$ cat src/rtl/pipe_stall_ctrl.sv
// Pipeline stall sequencer: load-use bubbles, data-cache miss stalls with a
// refill watchdog, run-start pipeline flush and a saturating stall counter.
module pipe_stall_ctrl #(
  parameter int unsigned TMO_W    = 8,
  parameter int unsigned RSTP_CYC = 2
) (
  input  logic        clk_i,
  input  logic        rst_ni,
  input  logic        cpu_run_i,
  input  logic        ld_use_hazard_ex_i,
  input  logic        dc_miss_ma_i,
  input  logic        dc_fill_done_i,
  output logic        stall_o,
  output logic        stall_dly_o,
  output logic        dc_stall_o,
  output logic        dc_stall_fin_o,
  output logic        rst_pipe_o,
  output logic        dc_timeout_o,
  output logic [31:0] stall_cycles_o
);

  typedef enum logic [2:0] {StIdle, StLdUse, StDcWait, StDcFin, StRstp} state_e;

  localparam logic [3:0] RstpLoad = 4'(RSTP_CYC - 1);

  state_e             state_q, state_d;
  logic               run_q;
  logic [3:0]         rstp_cnt_q, rstp_cnt_d;
  logic [TMO_W-1:0]   wdog_q, wdog_d;
  logic               timeout_q, timeout_d;
  logic               stall_dly_q, stall_dly_d;
  logic [31:0]        stall_cycles_q, stall_cycles_d;
  logic               stall, dc_stall, dc_stall_fin, rst_pipe;
  logic               run_rise;

  assign run_rise = cpu_run_i & ~run_q;

  always_comb begin
    state_d      = state_q;
    rstp_cnt_d   = rstp_cnt_q;
    wdog_d       = wdog_q;
    timeout_d    = timeout_q;
    stall        = 1'b0;
    dc_stall     = 1'b0;
    dc_stall_fin = 1'b0;
    rst_pipe     = 1'b0;

    unique case (state_q)
      // LDUSE shares the IDLE decode but ignores the load-use request.
      StIdle, StLdUse: begin
        if (dc_miss_ma_i) begin
          stall    = 1'b1;
          dc_stall = 1'b1;
          wdog_d   = '0;
          state_d  = StDcWait;
        end else if (ld_use_hazard_ex_i && (state_q == StIdle)) begin
          stall   = 1'b1;
          state_d = StLdUse;
        end else begin
          state_d = StIdle;
        end
      end
      StDcWait: begin
        stall    = 1'b1;
        dc_stall = 1'b1;
        wdog_d   = wdog_q + 1'b1;
        if (dc_fill_done_i) begin
          state_d = StDcFin;
        end else if (&wdog_q) begin
          timeout_d = 1'b1;
          state_d   = StDcFin;
        end
      end
      StDcFin: begin
        dc_stall     = 1'b1;
        dc_stall_fin = 1'b1;
        state_d      = StIdle;
      end
      StRstp: begin
        rst_pipe = 1'b1;
        if (rstp_cnt_q == 4'd0) begin
          state_d = StIdle;
        end else begin
          rstp_cnt_d = rstp_cnt_q - 4'd1;
        end
      end
      default: state_d = StIdle;
    endcase

    // A run start overrides whatever sequence is in flight.
    if (run_rise) begin
      state_d    = StRstp;
      rstp_cnt_d = RstpLoad;
      timeout_d  = 1'b0;
    end

    stall_dly_d = run_rise ? 1'b0 : stall;

    if (run_rise) begin
      stall_cycles_d = '0;
    end else if (stall && !(&stall_cycles_q)) begin
      stall_cycles_d = stall_cycles_q + 32'd1;
    end else begin
      stall_cycles_d = stall_cycles_q;
    end
  end

  always_ff @(posedge clk_i or negedge rst_ni) begin
    if (!rst_ni) begin
      state_q        <= StIdle;
      run_q          <= 1'b0;
      rstp_cnt_q     <= '0;
      wdog_q         <= '0;
      timeout_q      <= 1'b0;
      stall_dly_q    <= 1'b0;
      stall_cycles_q <= '0;
    end else begin
      state_q        <= state_d;
      run_q          <= cpu_run_i;
      rstp_cnt_q     <= rstp_cnt_d;
      wdog_q         <= wdog_d;
      timeout_q      <= timeout_d;
      stall_dly_q    <= stall_dly_d;
      stall_cycles_q <= stall_cycles_d;
    end
  end

  assign stall_o        = stall;
  assign dc_stall_o     = dc_stall;
  assign dc_stall_fin_o = dc_stall_fin;
  assign rst_pipe_o     = rst_pipe;
  assign stall_dly_o    = stall_dly_q;
  assign dc_timeout_o   = timeout_q;
  assign stall_cycles_o = stall_cycles_q;

endmodule

$ cat config.mk
export PLATFORM = asap7
export DESIGN_NAME = pipe_stall_ctrl
export DESIGN_NICKNAME = d
export VERILOG_FILES = /design/src/rtl/pipe_stall_ctrl.sv
export SDC_FILE = /design/constraint.sdc
export NUM_CORES = 1
export LEC_CHECK = 0
export BUFFER_PORTS_ARGS = -buffer_cell BUFx4_ASAP7_75t_R
export CORE_MARGIN = 1.2
export CORE_UTILIZATION = 30
export CORNER = WC
export DETAILED_ROUTE_END_ITERATION = 6
export SKIP_CTS_REPAIR_TIMING = 1
export SLEW_MARGIN = 10
export SYNTH_ARGS = -nofsm -noshare
export SYNTH_HDL_FRONTEND = slang
export SYNTH_SLANG_ARGS = --single-unit
export TNS_END_PERCENT = 100
$ cat constraint.sdc
# times in ps, capacitances in fF
create_clock -name clk_i -period 1450 [get_ports clk_i]
set_input_delay 145 -clock clk_i [delete_from_list [all_inputs] [get_ports clk_i]]
set_output_delay 145 -clock clk_i [all_outputs]
set_load 2 [all_outputs]
$ cat asap7_excerpts/config.mk
# Excerpt of asap7/config.mk
# A value set with ?= is a default, which the design's own settings replace.
export DONT_USE_CELLS          = *x1p*_ASAP7* *xp*_ASAP7*
export DONT_USE_CELLS          += SDF* ICG*
export IO_PLACER_H             ?= M4
export IO_PLACER_V             ?= M5
export PLACE_DENSITY ?= 0.60
export MIN_ROUTING_LAYER       ?= M2
export MIN_CLK_ROUTING_LAYER   ?= M4
export MAX_ROUTING_LAYER       ?= M7
$ cat asap7_excerpts/tech.lef
# Excerpt of asap7/lef/asap7_tech_1x_201209.lef
LAYER M1
  TYPE ROUTING ;
  DIRECTION VERTICAL ;
  PITCH 0.036 ;
  WIDTH 0.018 ;
END M1
LAYER M2
  TYPE ROUTING ;
  DIRECTION HORIZONTAL ;
  WIDTH 0.018 ;
  PITCH 0.045 0.036 ;
END M2
LAYER M3
  TYPE ROUTING ;
  DIRECTION VERTICAL ;
  PITCH 0.036 ;
  WIDTH 0.018 ;
END M3
LAYER M4
  TYPE ROUTING ;
  DIRECTION HORIZONTAL ;
  PITCH 0.048 ;
  WIDTH 0.024 ;
END M4
LAYER M5
  TYPE ROUTING ;
  DIRECTION VERTICAL ;
  PITCH 0.048 ;
  WIDTH 0.024 ;
END M5
LAYER M6
  TYPE ROUTING ;
  DIRECTION HORIZONTAL ;
  PITCH 0.064 ;
  WIDTH 0.032 ;
END M6
LAYER M7
  TYPE ROUTING ;
  DIRECTION VERTICAL ;
  PITCH 0.064 ;
  WIDTH 0.032 ;
  TYPE ROUTING ;
  DIRECTION VERTICAL ;
END M7
# Excerpt of asap7/lef/asap7sc7p5t_28_R_1x_220121a.lef
SITE asap7sc7p5t
  CLASS CORE ;
  SIZE 0.054 BY 0.270 ;
END asap7sc7p5t
$ cat asap7_excerpts/setRC.tcl
# Excerpt of asap7/setRC.tcl
# Resistance in kohm and capacitance in fF, per um of wire. Final timing uses extracted values instead.
set_layer_rc -layer M2 -resistance 4.62311E-02 -capacitance 1.84542E-01
set_layer_rc -layer M3 -resistance 3.63251E-02 -capacitance 1.53955E-01
set_layer_rc -layer M4 -resistance 2.03083E-02 -capacitance 1.89434E-01
set_layer_rc -layer M5 -resistance 1.93005E-02 -capacitance 1.71593E-01
set_layer_rc -layer M6 -resistance 1.18619E-02 -capacitance 1.76146E-01
set_layer_rc -layer M7 -resistance 1.25311E-02 -capacitance 1.47030E-01
set_wire_rc -signal -resistance 3.23151E-02 -capacitance 1.73323E-01
set_wire_rc -clock -resistance 5.13971E-02 -capacitance 1.44549E-01
$ cat asap7_excerpts/cells.lib
/* Parts of the Liberty data used for synthesis and timing (excerpt, values as in the source). It
   holds, for a selection of cell families, the type with the most total area after synthesis of run
   1. It also covers part of the worst setup path after synthesis of run 1. Delay tables are given
   for some arcs of that path. Further tables are examples, with their first few index points only.
   All files have the units and conditions of the first. Other cells, attributes and tables are
   omitted. */
/* asap7/lib/NLDM/asap7sc7p5t_INVBUF_RVT_SS_nldm_220122.lib.gz */
library (asap7sc7p5t_INVBUF_RVT_SS_nldm_211120) {
  delay_model : table_lookup;
  capacitive_load_unit (1,ff);
  leakage_power_unit : "1pW";
  time_unit : "1ps";
  voltage_unit : "1V";
  nom_temperature : 100;
  nom_voltage : 0.63;
  operating_conditions (PVT_0P63V_100C) {
    process : 1;
    temperature : 100;
    voltage : 0.63;
  }
  cell (INVx1_ASAP7_75t_R) {
    area : 0.04374;
    leakage_power () {
      value : 707.158;
    }
    pin (Y) {
      direction : output;
      function : "!A";
    }
    pin (A) {
      direction : input;
      capacitance : 0.578766;
    }
  }
}
/* asap7/lib/NLDM/asap7sc7p5t_OA_RVT_SS_nldm_211120.lib.gz */
library (asap7sc7p5t_OA_RVT_SS_nldm_211120) {
  lu_table_template (delay_template_7x7_x1) {
    variable_1 : input_net_transition;
    variable_2 : total_output_net_capacitance;
  }
  cell (OAI21x1_ASAP7_75t_R) {
    area : 0.11664;
    pin (Y) {
      direction : output;
      function : "(!A1 * !A2) + (!B)";
      timing () {
        related_pin : "A2";
        timing_sense : negative_unate;
        timing_type : combinational;
        cell_rise (delay_template_7x7_x1) {
          index_1 ("5, 10, 20, 40, 80, 160, 320");
          index_2 ("0.72, 1.44, 2.88, 5.76, 11.52, 23.04, 46.08");
          values ( \
            "15.0176, 19.6374, 28.8024, 47.0691, 83.5024, 156.346, 302.021", \
            "16.3733, 20.9956, 30.1969, 48.4706, 84.9119, 157.78, 303.42", \
            "18.913, 23.5581, 32.7193, 51.0865, 87.5827, 160.341, 305.983", \
            "23.016, 28.2691, 37.8724, 56.1437, 92.663, 165.4, 311.097", \
            "28.5238, 35.1494, 46.5346, 66.335, 102.907, 175.657, 321.127", \
            "35.9965, 44.2445, 58.6975, 82.664, 122.738, 195.824, 341.827", \
            "45.8572, 56.72, 75.1071, 105.351, 154.094, 237.068, 381.341" \
          );
        }
      }
    }
    pin (A1) {
      direction : input;
      capacitance : 1.02824;
    }
    pin (A2) {
      direction : input;
      capacitance : 0.874367;
    }
    pin (B) {
      direction : input;
      capacitance : 1.16756;
    }
  }
}
/* asap7/lib/NLDM/asap7sc7p5t_SEQ_RVT_SS_nldm_220123.lib */
library (asap7sc7p5t_SEQ_RVT_SS_nldm_220123) {
  lu_table_template (delay_template_7x7) {
    variable_1 : input_net_transition;
    variable_2 : total_output_net_capacitance;
  }
  power_lut_template (passive_power_template_7x1) {
    variable_1 : input_transition_time;
  }
  cell (DFFASRHQNx1_ASAP7_75t_R) {
    area : 0.37908;
    leakage_power () {
      value : 4004.39;
    }
    pin (QN) {
      direction : output;
      function : "IQN";
      timing () {
        related_pin : "CLK";
        timing_sense : non_unate;
        timing_type : rising_edge;
        cell_fall (delay_template_7x7) {
          index_1 ("5, 10, 20, 40, 80, 160, 320");
          index_2 ("0.72, 1.44, 2.88, 5.76, 11.52, 23.04, 46.08");
          values ( \
            "80.3453, 89.6984, 103.894, 124.444, 157.11, 215.258, 327.35", \
            "82.1774, 91.5516, 105.75, 126.286, 158.988, 217.08, 329.112", \
            "85.879, 95.2297, 109.433, 129.978, 162.66, 220.817, 332.963", \
            "92.7843, 102.134, 116.347, 136.878, 169.595, 227.733, 339.94", \
            "103.8, 113.186, 127.4, 147.952, 180.674, 238.76, 350.848", \
            "119.48, 128.851, 143.06, 163.615, 196.357, 254.443, 366.515", \
            "141.763, 151.05, 165.217, 185.76, 218.484, 276.574, 388.898" \
          );
        }
      }
    }
    pin (CLK) {
      direction : input;
      capacitance : 0.433982;
      internal_power () {
        when : "(!D * !RESETN * !SETN * !QN)";
        rise_power (passive_power_template_7x1) {
          index_1 ("5, 10");
          values ( \
            "0.212268, 0.210696" \
          );
        }
      }
    }
    pin (D) {
      direction : input;
      capacitance : 0.527811;
    }
    pin (RESETN) {
      direction : input;
      capacitance : 0.704025;
    }
    pin (SETN) {
      direction : input;
      capacitance : 1.02641;
    }
    ff (IQN,IQNN) {
      clear : "!SETN";
      clocked_on : "CLK";
      next_state : "!D";
      preset : "!RESETN";
    }
  }
}
/* asap7/lib/NLDM/asap7sc7p5t_SIMPLE_RVT_SS_nldm_211120.lib.gz */
library (asap7sc7p5t_SIMPLE_RVT_SS_nldm_211120) {
  cell (AND3x1_ASAP7_75t_R) {
    area : 0.08748;
    leakage_power () {
      value : 1507.8;
    }
    pin (Y) {
      direction : output;
      function : "(A * B * C)";
    }
    pin (A) {
      direction : input;
      capacitance : 0.548668;
    }
    pin (B) {
      direction : input;
      capacitance : 0.511133;
    }
    pin (C) {
      direction : input;
      capacitance : 0.510343;
    }
  }
  cell (NOR3x1_ASAP7_75t_R) {
    area : 0.16038;
    leakage_power () {
      value : 1710.42;
    }
    pin (Y) {
      direction : output;
      function : "(!A * !B * !C)";
    }
    pin (A) {
      direction : input;
      capacitance : 1.23665;
    }
    pin (B) {
      direction : input;
      capacitance : 1.19875;
    }
    pin (C) {
      direction : input;
      capacitance : 1.15363;
    }
  }
  cell (OR4x1_ASAP7_75t_R) {
    area : 0.10206;
    leakage_power () {
      value : 1032.95;
    }
    pin (Y) {
      direction : output;
      function : "(A) + (B) + (C) + (D)";
    }
    pin (A) {
      direction : input;
      capacitance : 0.553988;
    }
    pin (B) {
      direction : input;
      capacitance : 0.50988;
    }
    pin (C) {
      direction : input;
      capacitance : 0.505853;
    }
    pin (D) {
      direction : input;
      capacitance : 0.524946;
    }
  }
}
---- Yosys cells after proc, flatten, opt, wreduce, memory -nomap -nowiden ----
Cells that the tools add are included.
cells by class
  add/subtract/negate cells ............... 3
  equal/unequal tests ..................... 9
  mux-type cells .......................... 26
  bitwise gates (word level) .............. 2
  reductions and logical operators ........ 18
operators with widths
  cell                                               number
  2-to-1 mux 32 bit                                  2
  adder 32 x 1 -> 32 bit (second input constant)     1
  AND reduction 32 bit                               1
  case mux 8 bit (2 select lines)                    1
  2-to-1 mux 3 bit                                   4
  2-to-1 mux 4 bit                                   3
  2-to-1 mux 1 bit                                   11
  nonzero test 2 bit                                 5
  case mux 3 bit (3 select lines)                    1
  adder 8 x 1 -> 8 bit (second input constant)       1
  2-to-1 mux 8 bit                                   1
  AND reduction 8 bit                                1
  == test 3 x 2 -> 1 bit (second input constant)     2
  AND reduction 2 bit                                3
  zero test 4 bit                                    1
  != test 2 bit (second input constant)              2
  != test 4 bit (second input constant)              1
  case mux 1 bit (2 select lines)                    2
  OR reduction 2 bit                                 2
  subtractor 4 x 1 -> 4 bit (second input constant)  1
  == test 3 x 1 -> 1 bit (second input constant)     1
  == test 3 bit (second input constant)              1
  zero test 3 bit                                    1
  != test 3 bit (second input constant)              1
  7 further kinds                                    8
word-level totals
  register bits after elaboration ......... 50
  input port bits ......................... 6
  output and inout bits ................... 38
  word-level logic and storage cells ...... 65

---- Logic depth before layout (Yosys ltp) ----
Gate-level depths: netlist of run 1.
  word-level depth ........................ 8
  depth in mapped cells ................... 9
  gate-level depth less buffers ........... 6

---- Least setup slack after synthesis of run 1 ----
OpenSTA, ideal clock, no wires.
  kind .................................... register -> register
  from .................................... reg stall_cycles_q[0], in the netlist stall_cycles_o[0]
  to ...................................... reg stall_cycles_q[16], in the netlist stall_cycles_o[16]
  arrival time ............................ 483.3 ps
  slack ................................... 927.2 ps
  cell stages (with the launch flop) ...... 9
  buffers on the path ..................... 3
  clock period less this slack ............ 522.8 ps
  cells stage by stage .................... DFFASRHQNx1 -> OR5x1 -> BUFx6f -> OR3x2 -> OR4x1 -> BUFx6f -> BUFx12f -> AO32x1 -> OAI21x1
between the ends
  longest elaborated chain between the ends .. 4
  elaborated cells on any way between the ends .. 7
  classes of those cells .................. add/sub (1); mux (2); reduce/logical (4)
ends and longest elaborated chain
  item                                                                            RTL line  RTL
  start: declaration                                                              32        logic [31:0] stall_cycles_q, stall_cycles_d;
  start signal: assignment                                                        124       stall_cycles_q <= stall_cycles_d;
  parallel branches: the longest is 4 deep, another holds adder 32 x 1 -> 32 bit  -
Several ways; the timed one is not identified. The select of a mux whose other input is x is not followed.
A chain may end at the register's enable or synchronous reset.

---- Final worst setup path of run 1 ----
  from .................................... reg state_q[1]
  to ...................................... out stall_o
between the ends
  longest elaborated chain between the ends .. 5
  elaborated cells on any way between the ends .. 8
  classes of those cells .................. eq/ne (2); mux (3); reduce/logical (3)
ends and longest elaborated chain
  item                               RTL line  RTL
  start: declaration                 26        state_e state_q, state_d;
  start signal: assignment           110       state_q <= StIdle;
  start signal: assignment           118       state_q <= state_d;
  zero test 3 bit                    48, 56
  logical AND 1 bit                  56        end else if (ld_use_hazard_ex_i && (state_q == StIdle)) begin
  2-to-1 mux 1 bit                   56
  2-to-1 mux 1 bit                   51        if (dc_miss_ma_i) begin
  case mux 1 bit (2 select lines) *  48        unique case (state_q)
  end: declaration                   13        output logic stall_o,
Every way passes the cells marked *; elsewhere a longest branch is shown, timed or not.

---- Use of the excerpt's cells after synthesis of run 1 ----
cells by type
  cell              number  area (um^2)
  DFFASRHQNx1       50      18.954
  OR4x1             26      2.654
  INVx1             53      2.318
  NOR3x1            10      1.604
  AND3x1            18      1.575
  OAI21x1           3       0.350
  other types (36)  173     19.552
  total             333     47.006

---- Slew, load and delay along the worst setup path after synthesis of run 1 ----
OpenSTA, ideal clock, no wires.
launch
  kind .................................... register -> register
  clock arrival at the launching flip-flop .. 0.0 ps
arcs
  cell         pins       edges         slew at the input (ps)  fanout  load (fF)  arc delay (ps)  arrival at the output (ps)
  DFFASRHQNx1  CLK -> QN  rise -> fall  0.0                     6       3.65       107.5           107.5
  OR5x1        A -> Y     fall -> fall  67.3                    1       1.12       75.6            183.1
  BUFx6f       A -> Y     fall -> fall  31.1                    10      6.52       36.8            219.9
  OR3x2        B -> Y     fall -> fall  18.6                    6       3.36       64.2            284.0
  OR4x1        A -> Y     fall -> fall  33.2                    1       1.12       59.1            343.1
  BUFx6f       A -> Y     fall -> fall  26.6                    8       7.53       36.2            379.3
  BUFx12f      A -> Y     fall -> fall  20.1                    10      5.92       29.2            408.5
  AO32x1       A3 -> Y    fall -> fall  12.9                    2       1.94       55.0            463.5
  OAI21x1      A2 -> Y    fall -> rise  30.7                    1       0.53       19.8            483.3
end of the path
  arrival time ............................ 483.3 ps
  required time ........................... 1,410.5 ps
  slack ................................... 927.2 ps

==> metrics.md, run 1 <==
| Metric | Value |
|---|---|
| CP Capture Type | output pin |
| WP data arrival | approximately 520 ps |
| Area of the die | roughly 220 um^2 |
| # diodes | 0 |
| Final Routed Wirelength | ~1.1 mm |
| WL per Instance | 2.139 um |
| Clock tree buffer depth | 2 |
| Class of the worst hold path | in -> reg |
| Register area share after synthesis | 40.32% |
| Max VDD drop | between 0.3 and 0.4 mV |
| Sw Ratio | approximately two fifths |
| M3 routed WL | roughly 530 um |
| I/O Buffers | 43 |
| Final setup viols | 0 |
| RSZ-0062 raised after global routing | false |
| Synth Warn # | 1 |
| Vias in the first global route | around 3200 |
| Mean Syn Cell Area | 0.1412 um^2 |
| Critical Path RT | approximately 1300 ps |
| CTS Sinks | 50 |
| Net switching power | between 30 and 40 uW |
| Max Clock Freq | 1493 MHz |
| Total area of sequential cells | 18.95 um^2 |
| GPL Wtd Cong | between 0.5 and 0.6 |
| # H-tree levels | 2 |
| Standard-cell row count | 45 |
| Clk root buf | BUFx4 |
| Post-layout minimum cycle time | roughly 670 ps |
| Reg power frac | a little over a third |
| Die Y | between 10 and 15 um |
| CTS tree | built |
| Crit Path Max Fanout | 11 |
| Synth Cell Area | roughly 47 um^2 |
| Post-detail-place hpwl | around 800 um |
| Max-Cap Viols | 0 |
| Area of the core | between 150 and 200 um^2 |
| Initial Util | just over 30% |
| # DRC | 0 |
| Count of final max-slew check failures | 0 |
| Worst Clk Skew | between 5 and 6 ps |
| Multi-input logic area | approximately 24 um^2 |
| Via count | approximately 3500 |
| Cells after Synth | between 300 and 400 |
| Internal power | roughly 50 uW |
| Total iterations of the first detailed-routing run | 3 |
| Overall Power | between 80 and 90 uW |
| Tot GR Track Use | 5.896% |
| Run status | finished clean |
| Final TNS setup | 0 ps |
| Leakage power | just over 0.6 uW |
| Distinct cells, synth | 42 |
| First-pass GRT wire length | 1.681 mm |
| Post-synthesis async set-or-reset flop share | 100.0% |
| Share of cells above drive strength 1 | ~29% |
| Number of fill cells | 760 |
| Clock Latency Late Sink | 86 ps |
| Synth Register Bits | 50 |
| Crit share post-route | about 46% |
| Fin. Hold Viols | 0 |
| Rel. slew slack | between 20% and 30% |
| Post-route ant nets | 0 |
| Initial DRC count | 83 |
| Worst setup path class | reg -> out |
| M2 WL | 437 um |
| Overall die width | approximately 15 um |
| Area delta synth->final | 17.34% |
| Worst-Margin Slew | 224.6 ps |
| Largest net degree at the start of global routing | roughly 50 |
| NumNets Final | about 420 |
| Vias per cell | 6.898 |
| Grt total ovfl | 0 |
| Primary FF master, synth | DFFASRHQNx1 |
| CTS buffer count | 5 |
| P per Cell Area | between 1500 and 2000 nW/um^2 |
| Type of origin of the critical path | flip-flop |
| I/O pin count | 44 |
| Combinational share of power | ~42% |
| WL M4 | between 80 and 90 um |
| Clk slew on worst S/H paths | about 43 ps |
| Clock share of power | 22.8% |
cell usage in the layout, fill, tap and decap left out, types with 3 or more instances in the layout:
cell,n
XNOR2x2,3
AO31x2,4
NOR3x1,10
OR4x2,4
OA221x2,4
DFFASRHQNx1,50
OR2x2,4
AND3x1,18
AND4x1,6
OR5x2,3
OR4x1,26
NAND2x1,8
NOR2x1,9
AOI21x1,8
AND4x2,4
OA21x2,7
AO21x1,17
OAI21x1,3
OR3x1,23
AND2x2,7
OA211x2,13
TIEHIx1,50
AO32x1,4
INVx1,53
BUFx4,48
AO211x2,5
Yosys cell counts (7+ instances only):
| master | count | area share (%) |
|---|---|---|
| OA211x2 | 13 | 3.2 |
| OR4x1 | 26 | 5.6 |
| AO21x1 | 17 | 3.2 |
| NAND2x1 | 8 | 1.5 |
| NOR3x1 | 10 | 3.4 |
| OA21x2 | 7 | 1.5 |
| AND3x1 | 18 | 3.3 |
| AOI21x1 | 8 | 2.0 |
| DFFASRHQNx1 | 50 | 40 |
| AND2x2 | 7 | 1.3 |
| INVx1 | 53 | 4.9 |
| NOR2x1 | 9 | 1.7 |
| BUFx2 | 16 | 2.5 |
| OR3x1 | 23 | 4.3 |
worst max-delay path: stages (launching register included):
cell,delay [ps]
DFFASRHQNx1,140
AND2x2,58
NAND2x1,41
AND2x2,79
INVx2,56
BUFx4,62
path summary, 6_finish.rpt:
path	startpoint	endpoint	slack [ps]	cells after the start
worst max-delay path	state_q[1]	stall_o	780	5
worst min-delay path	cpu_run_i	run_q	72	1
worst max register to register	stall_cycles_o[0]	stall_cycles_o[6]	831	5
worst min register to register	wdog_q[6]	wdog_q[6]	83	1
max in group asynchronous	rst_ni	stall_cycles_o[19]	1308	1
min in group asynchronous	rst_ni	wdog_q[7]	87	1
routing by layer:
layer	global-route usage, %	vias to the layer above	share of wire [%]
M6	0	0	0
M5	1.475	0	2.0
M1	-	1300	-
M7	0	-	0
M3	11.59	158	50
M2	13.89	1979	41
M4	1.695	26	7.6
registers in the layout (all words and copies together) (netlist names):
register and cells:
wdog_q 8, dc_timeout_o 1, state_q 3, stall_dly_o 1, run_q 1, stall_cycles_o 32
rstp_cnt_q 4
through the flow:
step	cell area [um^2]	instances	hold slack (ps)	utilization, %	setup slack [ps]
floorplan	49.15	382	80.60	-	927.2
global placement	54.19	494	84.15	35.76	848.9
detailed placement	54.19	494	84.06	35.76	840.7
CTS	55.16	502	68.97	36.39	777.8
global route	55.16	502	66.45	36.39	755.9
finish	55.16	502	72.07	36.39	780.2
cell families after synthesis:
kind of cell / share of synthesized area, %
flip-flops: 40.32
AO/OA/AOI/OAI: 21.00
XOR/XNOR: 1.365
other: 0.09305
AND/OR/NAND/NOR: 27.82
buffers and inverters: 9.398
final cells by class:
class	count	area share (%)
Multi-Input combinational cell	206	42.77
Inverter	54	4.309
Sequential cell	50	34.36
Clock buffer	8	1.745
Tie cell	50	3.965
Timing Repair Buffer	44	8.089
Tap cell	90	4.758
power groups by stage:
stage               clock network (uW)  registers, uW  logic (uW)
finish                            19.8           30.4        36.5
global route                      21.1           30.7        38.5
CTS                               20.2           30.3        36.7
detailed placement                   0           31.0        36.5
global placement                     0           30.8        36.4
floorplan                            0           29.1        30.8
(Power assumes the default switching activity.)
==> run 2, diff against run 1 <==
Clock period 1450 ps to 562 ps, I/O delays scaled along.
==> metrics.md, run 2 (synthesized netlist as in run 1, its figures left out) <==
| Metric | Value |
|---|---|
| Run status | finished clean |
| RSZ-0062 raised after global routing | false |
| Type of origin of the critical path | flip-flop |
| Vias in the first global route | around 3400 |
| Worst setup path class | reg -> reg |
| Max VDD drop | between 1 and 1.5 mV |
| # H-tree levels | 2 |
| Area delta synth->final | 20.94% |
| Standard-cell row count | between 40 and 50 |
| Dpl ws | about 47 ps |
| Crit share post-route | 93.64% |
| Vias per cell | 7.032 |
| Overall Power | approximately 220 uW |
| Clk slew on worst S/H paths | roughly 40 ps |
| Rel. slew slack | ~39% |
| CTS buffer count | 5 |
| GPL Wtd Cong | about 0.58 |
| Post-DP Area | roughly 56 um^2 |
| Grt total ovfl | 0 |
| # diodes | 0 |
| Fin. Hold Viols | 0 |
| Clock tree buffer depth | 2 |
| I/O pin count | 44 |
| Class of the worst hold path | in -> reg |
| First-pass GRT wire length | about 1.7 mm |
| Post-layout minimum cycle time | 526.3 ps |
| Via count | around 3700 |
| Post-route ant nets | 0 |
| I/O Buffers | 43 |
| WP data arrival | around 600 ps |
| Initial DRC count | 86 |
| Final setup margin | approximately 36 ps |
| Final Routed Wirelength | 1.087 mm |
| Most frequent cells in the layout | 53 x INVx1, 50 x DFFASRHQNx1, 50 x TIEHIx1, 48 x BUFx4 |
| Max reg flops | 32 |
| Area of the die | 222.5 um^2 |
| Clock Latency Late Sink | ~86 ps |
| Max Clock Freq | ~1900 MHz |
| Worst-Margin Slew | ~190 ps |
| Crit Path Max Fanout | 9 |
| Die Y | between 10 and 15 um |
| P per Cell Area | ~3900 nW/um^2 |
| Final setup viols | 0 |
| CP Capture Type | flip-flop |
| Clk root buf | BUFx4 |
| Tot GR Track Use | roughly 6% |
| Post-route cell area | roughly 57 um^2 |
| CTS tree | built |
| Initial Util | between 30% and 40% |
| Area of the core | approximately 150 um^2 |
| NumNets Final | approximately 440 |
| WL per Instance | between 2 and 2.5 um |
| Max-Cap Viols | 0 |
| Overall die width | approximately 15 um |
| CTS Sinks | 50 |
| # DRC | 0 |
| Worst Clk Skew | a little under 6 ps |
| Leakage power | roughly 0.64 uW |
| Most common cell after layout, fill and taps aside | INVx1 |
| Count of final max-slew check failures | 0 |
| Hold Slack | 8.491 ps |
| Post-detail-place hpwl | about 820 um |
| Largest net degree at the start of global routing | about 50 |
| Critical Path RT | 621 ps |
| Final TNS setup | 0 ps |
| Share of cells above drive strength 1 | 32.57% |
| Total iterations of the first detailed-routing run | 4 |
[run 2: cell count changes in the layout (fill, tap and decap cells not counted), sizes merged]
cell,previous run,this run
BUF,52,76
[run 2: metrics by stage]
| step | utilization (%) | instances |
|---|---|---|
| after floorplan | - | 382 |
| final | 37.51 | 526 |
| after global placement | 36.96 | 518 |
| after global routing | 37.51 | 526 |
| after detailed placement | 36.96 | 518 |
| after CTS | 37.41 | 524 |
[run 2: routing by layer]
| metal | GRT usage (%) | vias up | routed length [um] |
|---|---|---|---|
| M4 | 1.713 | 31 | 89 |
| M1 | - | 1350 | - |
| M3 | 12.05 | 222 | 531 |
| M7 | 0 | - | 0 |
| M5 | 1.784 | 0 | 27 |
| M2 | 14.15 | 2096 | 438 |
| M6 | 0 | 0 | 0 |
[run 2: final timing paths]
| kind | startpoint | end | slack, ps | cells after the start |
|---|---|---|---|---|
| hold / removal | dc_fill_done_i | dc_timeout_o | 8 | 3 |
| setup / recovery | stall_cycles_o[4] | stall_cycles_o[21] | 36 | 6 |
| min in group asynchronous | rst_ni | dc_timeout_o | 19 | 2 |
| hold reg to reg | wdog_q[6] | wdog_q[6] | 84 | 1 |
| setup reg to reg | stall_cycles_o[4] | stall_cycles_o[21] | 36 | 6 |
| max in group asynchronous | rst_ni | run_q | 484 | 2 |
[run 2: cell type report]
type,count,area (um^2)
Tie cell,50,2.187
Timing Repair Buffer,70,6.430
Multi-Input combinational cell,206,23.59
Tap cell,90,2.624
Clock buffer,6,0.6853
Sequential cell,50,18.95
Fill cell,749,94.71
Inverter,54,2.377
[run 2: critical path, cell delays in order, from the launching register on]
cell	delay [ps]
DFFASRHQNx1	112
OR5x1	85
BUFx2	53
OR4x2	107
NOR2x1	36
AND5x1	68
AO211x2	36
[run 2: where the power goes]
part / internal, uW / total (uW) / switching, uW
registers: 65.0 / 73.2 / 8.18
clock network: 17.3 / 42.0 / 24.6
logic: 43.1 / 105 / 60.9
total: 125 / 220 / 93.7
==> run 3, diff against run 2 <==
Settings changed: CORE_ASPECT_RATIO set to 0.75.
==> metrics.md, run 3 (synthesized netlist as in run 1, its figures left out) <==
| Metric | Value |
|---|---|
| Run status | finished, violations left |
| Failing checks | negative hold slack |
| # diodes | 0 |
| GPL Wtd Cong | approximately 0.59 |
| Via count | 3735 |
| Number of fill cells | 745 |
| Standard-cell row count | 39 |
| WL M4 | between 100 and 150 um |
| Combinational share of power | a little under half |
| Post-layout minimum cycle time | 539.8 ps |
| M3 routed WL | 480 um |
| Overall Power | about 220 uW |
| Post-detail-place hpwl | 853.7 um |
| CTS tree | built |
| RSZ-0062 raised after global routing | false |
| Worst-Margin Slew | 186.9 ps |
| P per Cell Area | 3959 nW/um^2 |
| Critical Path RT | 506 ps |
| Area delta synth->final | 20.72% |
| Leakage power | ~0.64 uW |
| Class of the worst hold path | in -> async |
| Grt total ovfl | 0 |
| Overall die width | roughly 17 um |
| Initial DRC count | between 100 and 150 |
| Type of origin of the critical path | flip-flop |
| Post-route ant nets | 0 |
| Die Y | between 10 and 15 um |
| Final setup margin | 22.18 ps |
| Most frequent cells in the layout | 53 x INVx1, 50 x DFFASRHQNx1, 50 x TIEHIx1, 48 x BUFx4, 28 x BUFx2 |
| Vias in the first global route | around 3300 |
| First-pass GRT wire length | roughly 1.8 mm |
| CTS Sinks | 50 |
| Final core utilization | 37.52% |
| Count of final max-slew check failures | 0 |
| Share of cells above drive strength 1 | about a third |
| Area of the die | approximately 220 um^2 |
| # DRC | 0 |
| Max-Cap Viols | 0 |
| Clock share of power | 20.4% |
| Most common cell after layout, fill and taps aside | INVx1 |
| Max VDD drop | roughly 1.3 mV |
| Final setup viols | 0 |
| I/O Buffers | 43 |
| Clock Latency Late Sink | ~87 ps |
| Reg power frac | 32.4% |
| Worst setup path class | reg -> out |
| CP Capture Type | output pin |
| Area of the core | ~150 um^2 |
| WL per Instance | ~2.2 um |
| Max Clock Freq | approximately 1900 MHz |
| Clock tree buffer depth | 2 |
| Sw Ratio | around 44% |
| Clk slew on worst S/H paths | 44 ps |
| Final TNS setup | 0 ps |
| Internal power | around 130 uW |
| M2 WL | between 400 and 500 um |
| Max reg flops | 32 |
| Net switching power | 97.98 uW |
| # H-tree levels | 2 |
| Hold Slack | -1.794 ps |
| I/O pin count | 44 |
| Fin. Hold Viols | 1 |
| Total iterations of the first detailed-routing run | 4 |
| CTS buffer count | 5 |
| Clk root buf | BUFx4 |
| NumNets Final | roughly 450 |
| Initial Util | 31.08% |
| Crit share post-route | approximately 96% |
| Tot GR Track Use | ~6% |
| R2R Setup Slk | just under 30 ps |
| Dpl ws | 39.39 ps |
| Largest net degree at the start of global routing | 51 |
| Crit Path Max Fanout | 11 |
| Rel. slew slack | a little over two fifths |
| WP data arrival | roughly 480 ps |
| Final Routed Wirelength | approximately 1.1 mm |
| Worst Clk Skew | about 7.9 ps |
| Vias per cell | just over 7 |
-- run 3: cell types whose count changed in the layout (fill, tap and decap cells not counted) --
| cell | change |
|---|---|
| BUFx6f | -1 |
| INVx2 | -1 |
| INVx3 | +3 |
| BUFx3 | +1 |
| BUFx2 | +2 |
-- run 3: per-layer routing --
layer	part of all wire, %	GRT usage, %
M2	44	16.96
M3	42	10.32
M4	12	2.053
M5	1.6	0.9094
M6	0	0
M7	0	0
-- run 3: path summary, 6_finish.rpt --
path | start | cells past startpoint | to
setup / recovery | state_q[0] | 5 | stall_o
hold reg to reg | dc_timeout_o | 1 | dc_timeout_o
min in group clk_i | dc_fill_done_i | 3 | dc_timeout_o
setup reg to reg | stall_cycles_o[4] | 6 | stall_cycles_o[21]
max in group asynchronous | rst_ni | 1 | wdog_q[6]
hold / removal | rst_ni | 1 | stall_dly_o
-- run 3: layout make-up --
cell class	count	area (um^2)	share of cell area (%)
Clock buffer	6	0.6853	1.208
Inverter	54	2.391	4.214
Clock inverter	2	0.1458	0.2569
Tap cell	78	2.274	4.008
Sequential cell	50	18.95	33.40
Tie cell	50	2.187	3.854
Timing Repair Buffer	72	6.517	11.49
Multi-Input combinational cell	206	23.59	41.57
-- run 3: critical path, cell delays in order (launching register included) --
cell	delay (ps)
DFFASRHQNx1	125
NAND2x1	46
AO21x1	47
AND2x2	70
INVx3	47
BUFx4	58
-- run 3: power groups by stage --
stage | Sequential (uW) | Clock, uW | Combinational (uW)
after global routing | 73.8 | 49.5 | 112
after floorplan | 74.9 | 0 | 78.9
after CTS | 72.9 | 46.4 | 104
after detailed placement | 74.7 | 0 | 104
after global placement | 74.5 | 0 | 103
final | 72.9 | 45.9 | 106
-- run 3: per-stage QoR --
| stage | area, um^2 | cells | hold WS (ps) |
|---|---|---|---|
| floorplan | 49.15 | 382 | 27.95 |
| global placement | 55.68 | 507 | 80.67 |
| detailed placement | 55.68 | 507 | 80.64 |
| CTS | 56.51 | 515 | -18.09 |
| global route | 56.75 | 518 | 0.6048 |
| finish | 56.75 | 518 | -1.794 |
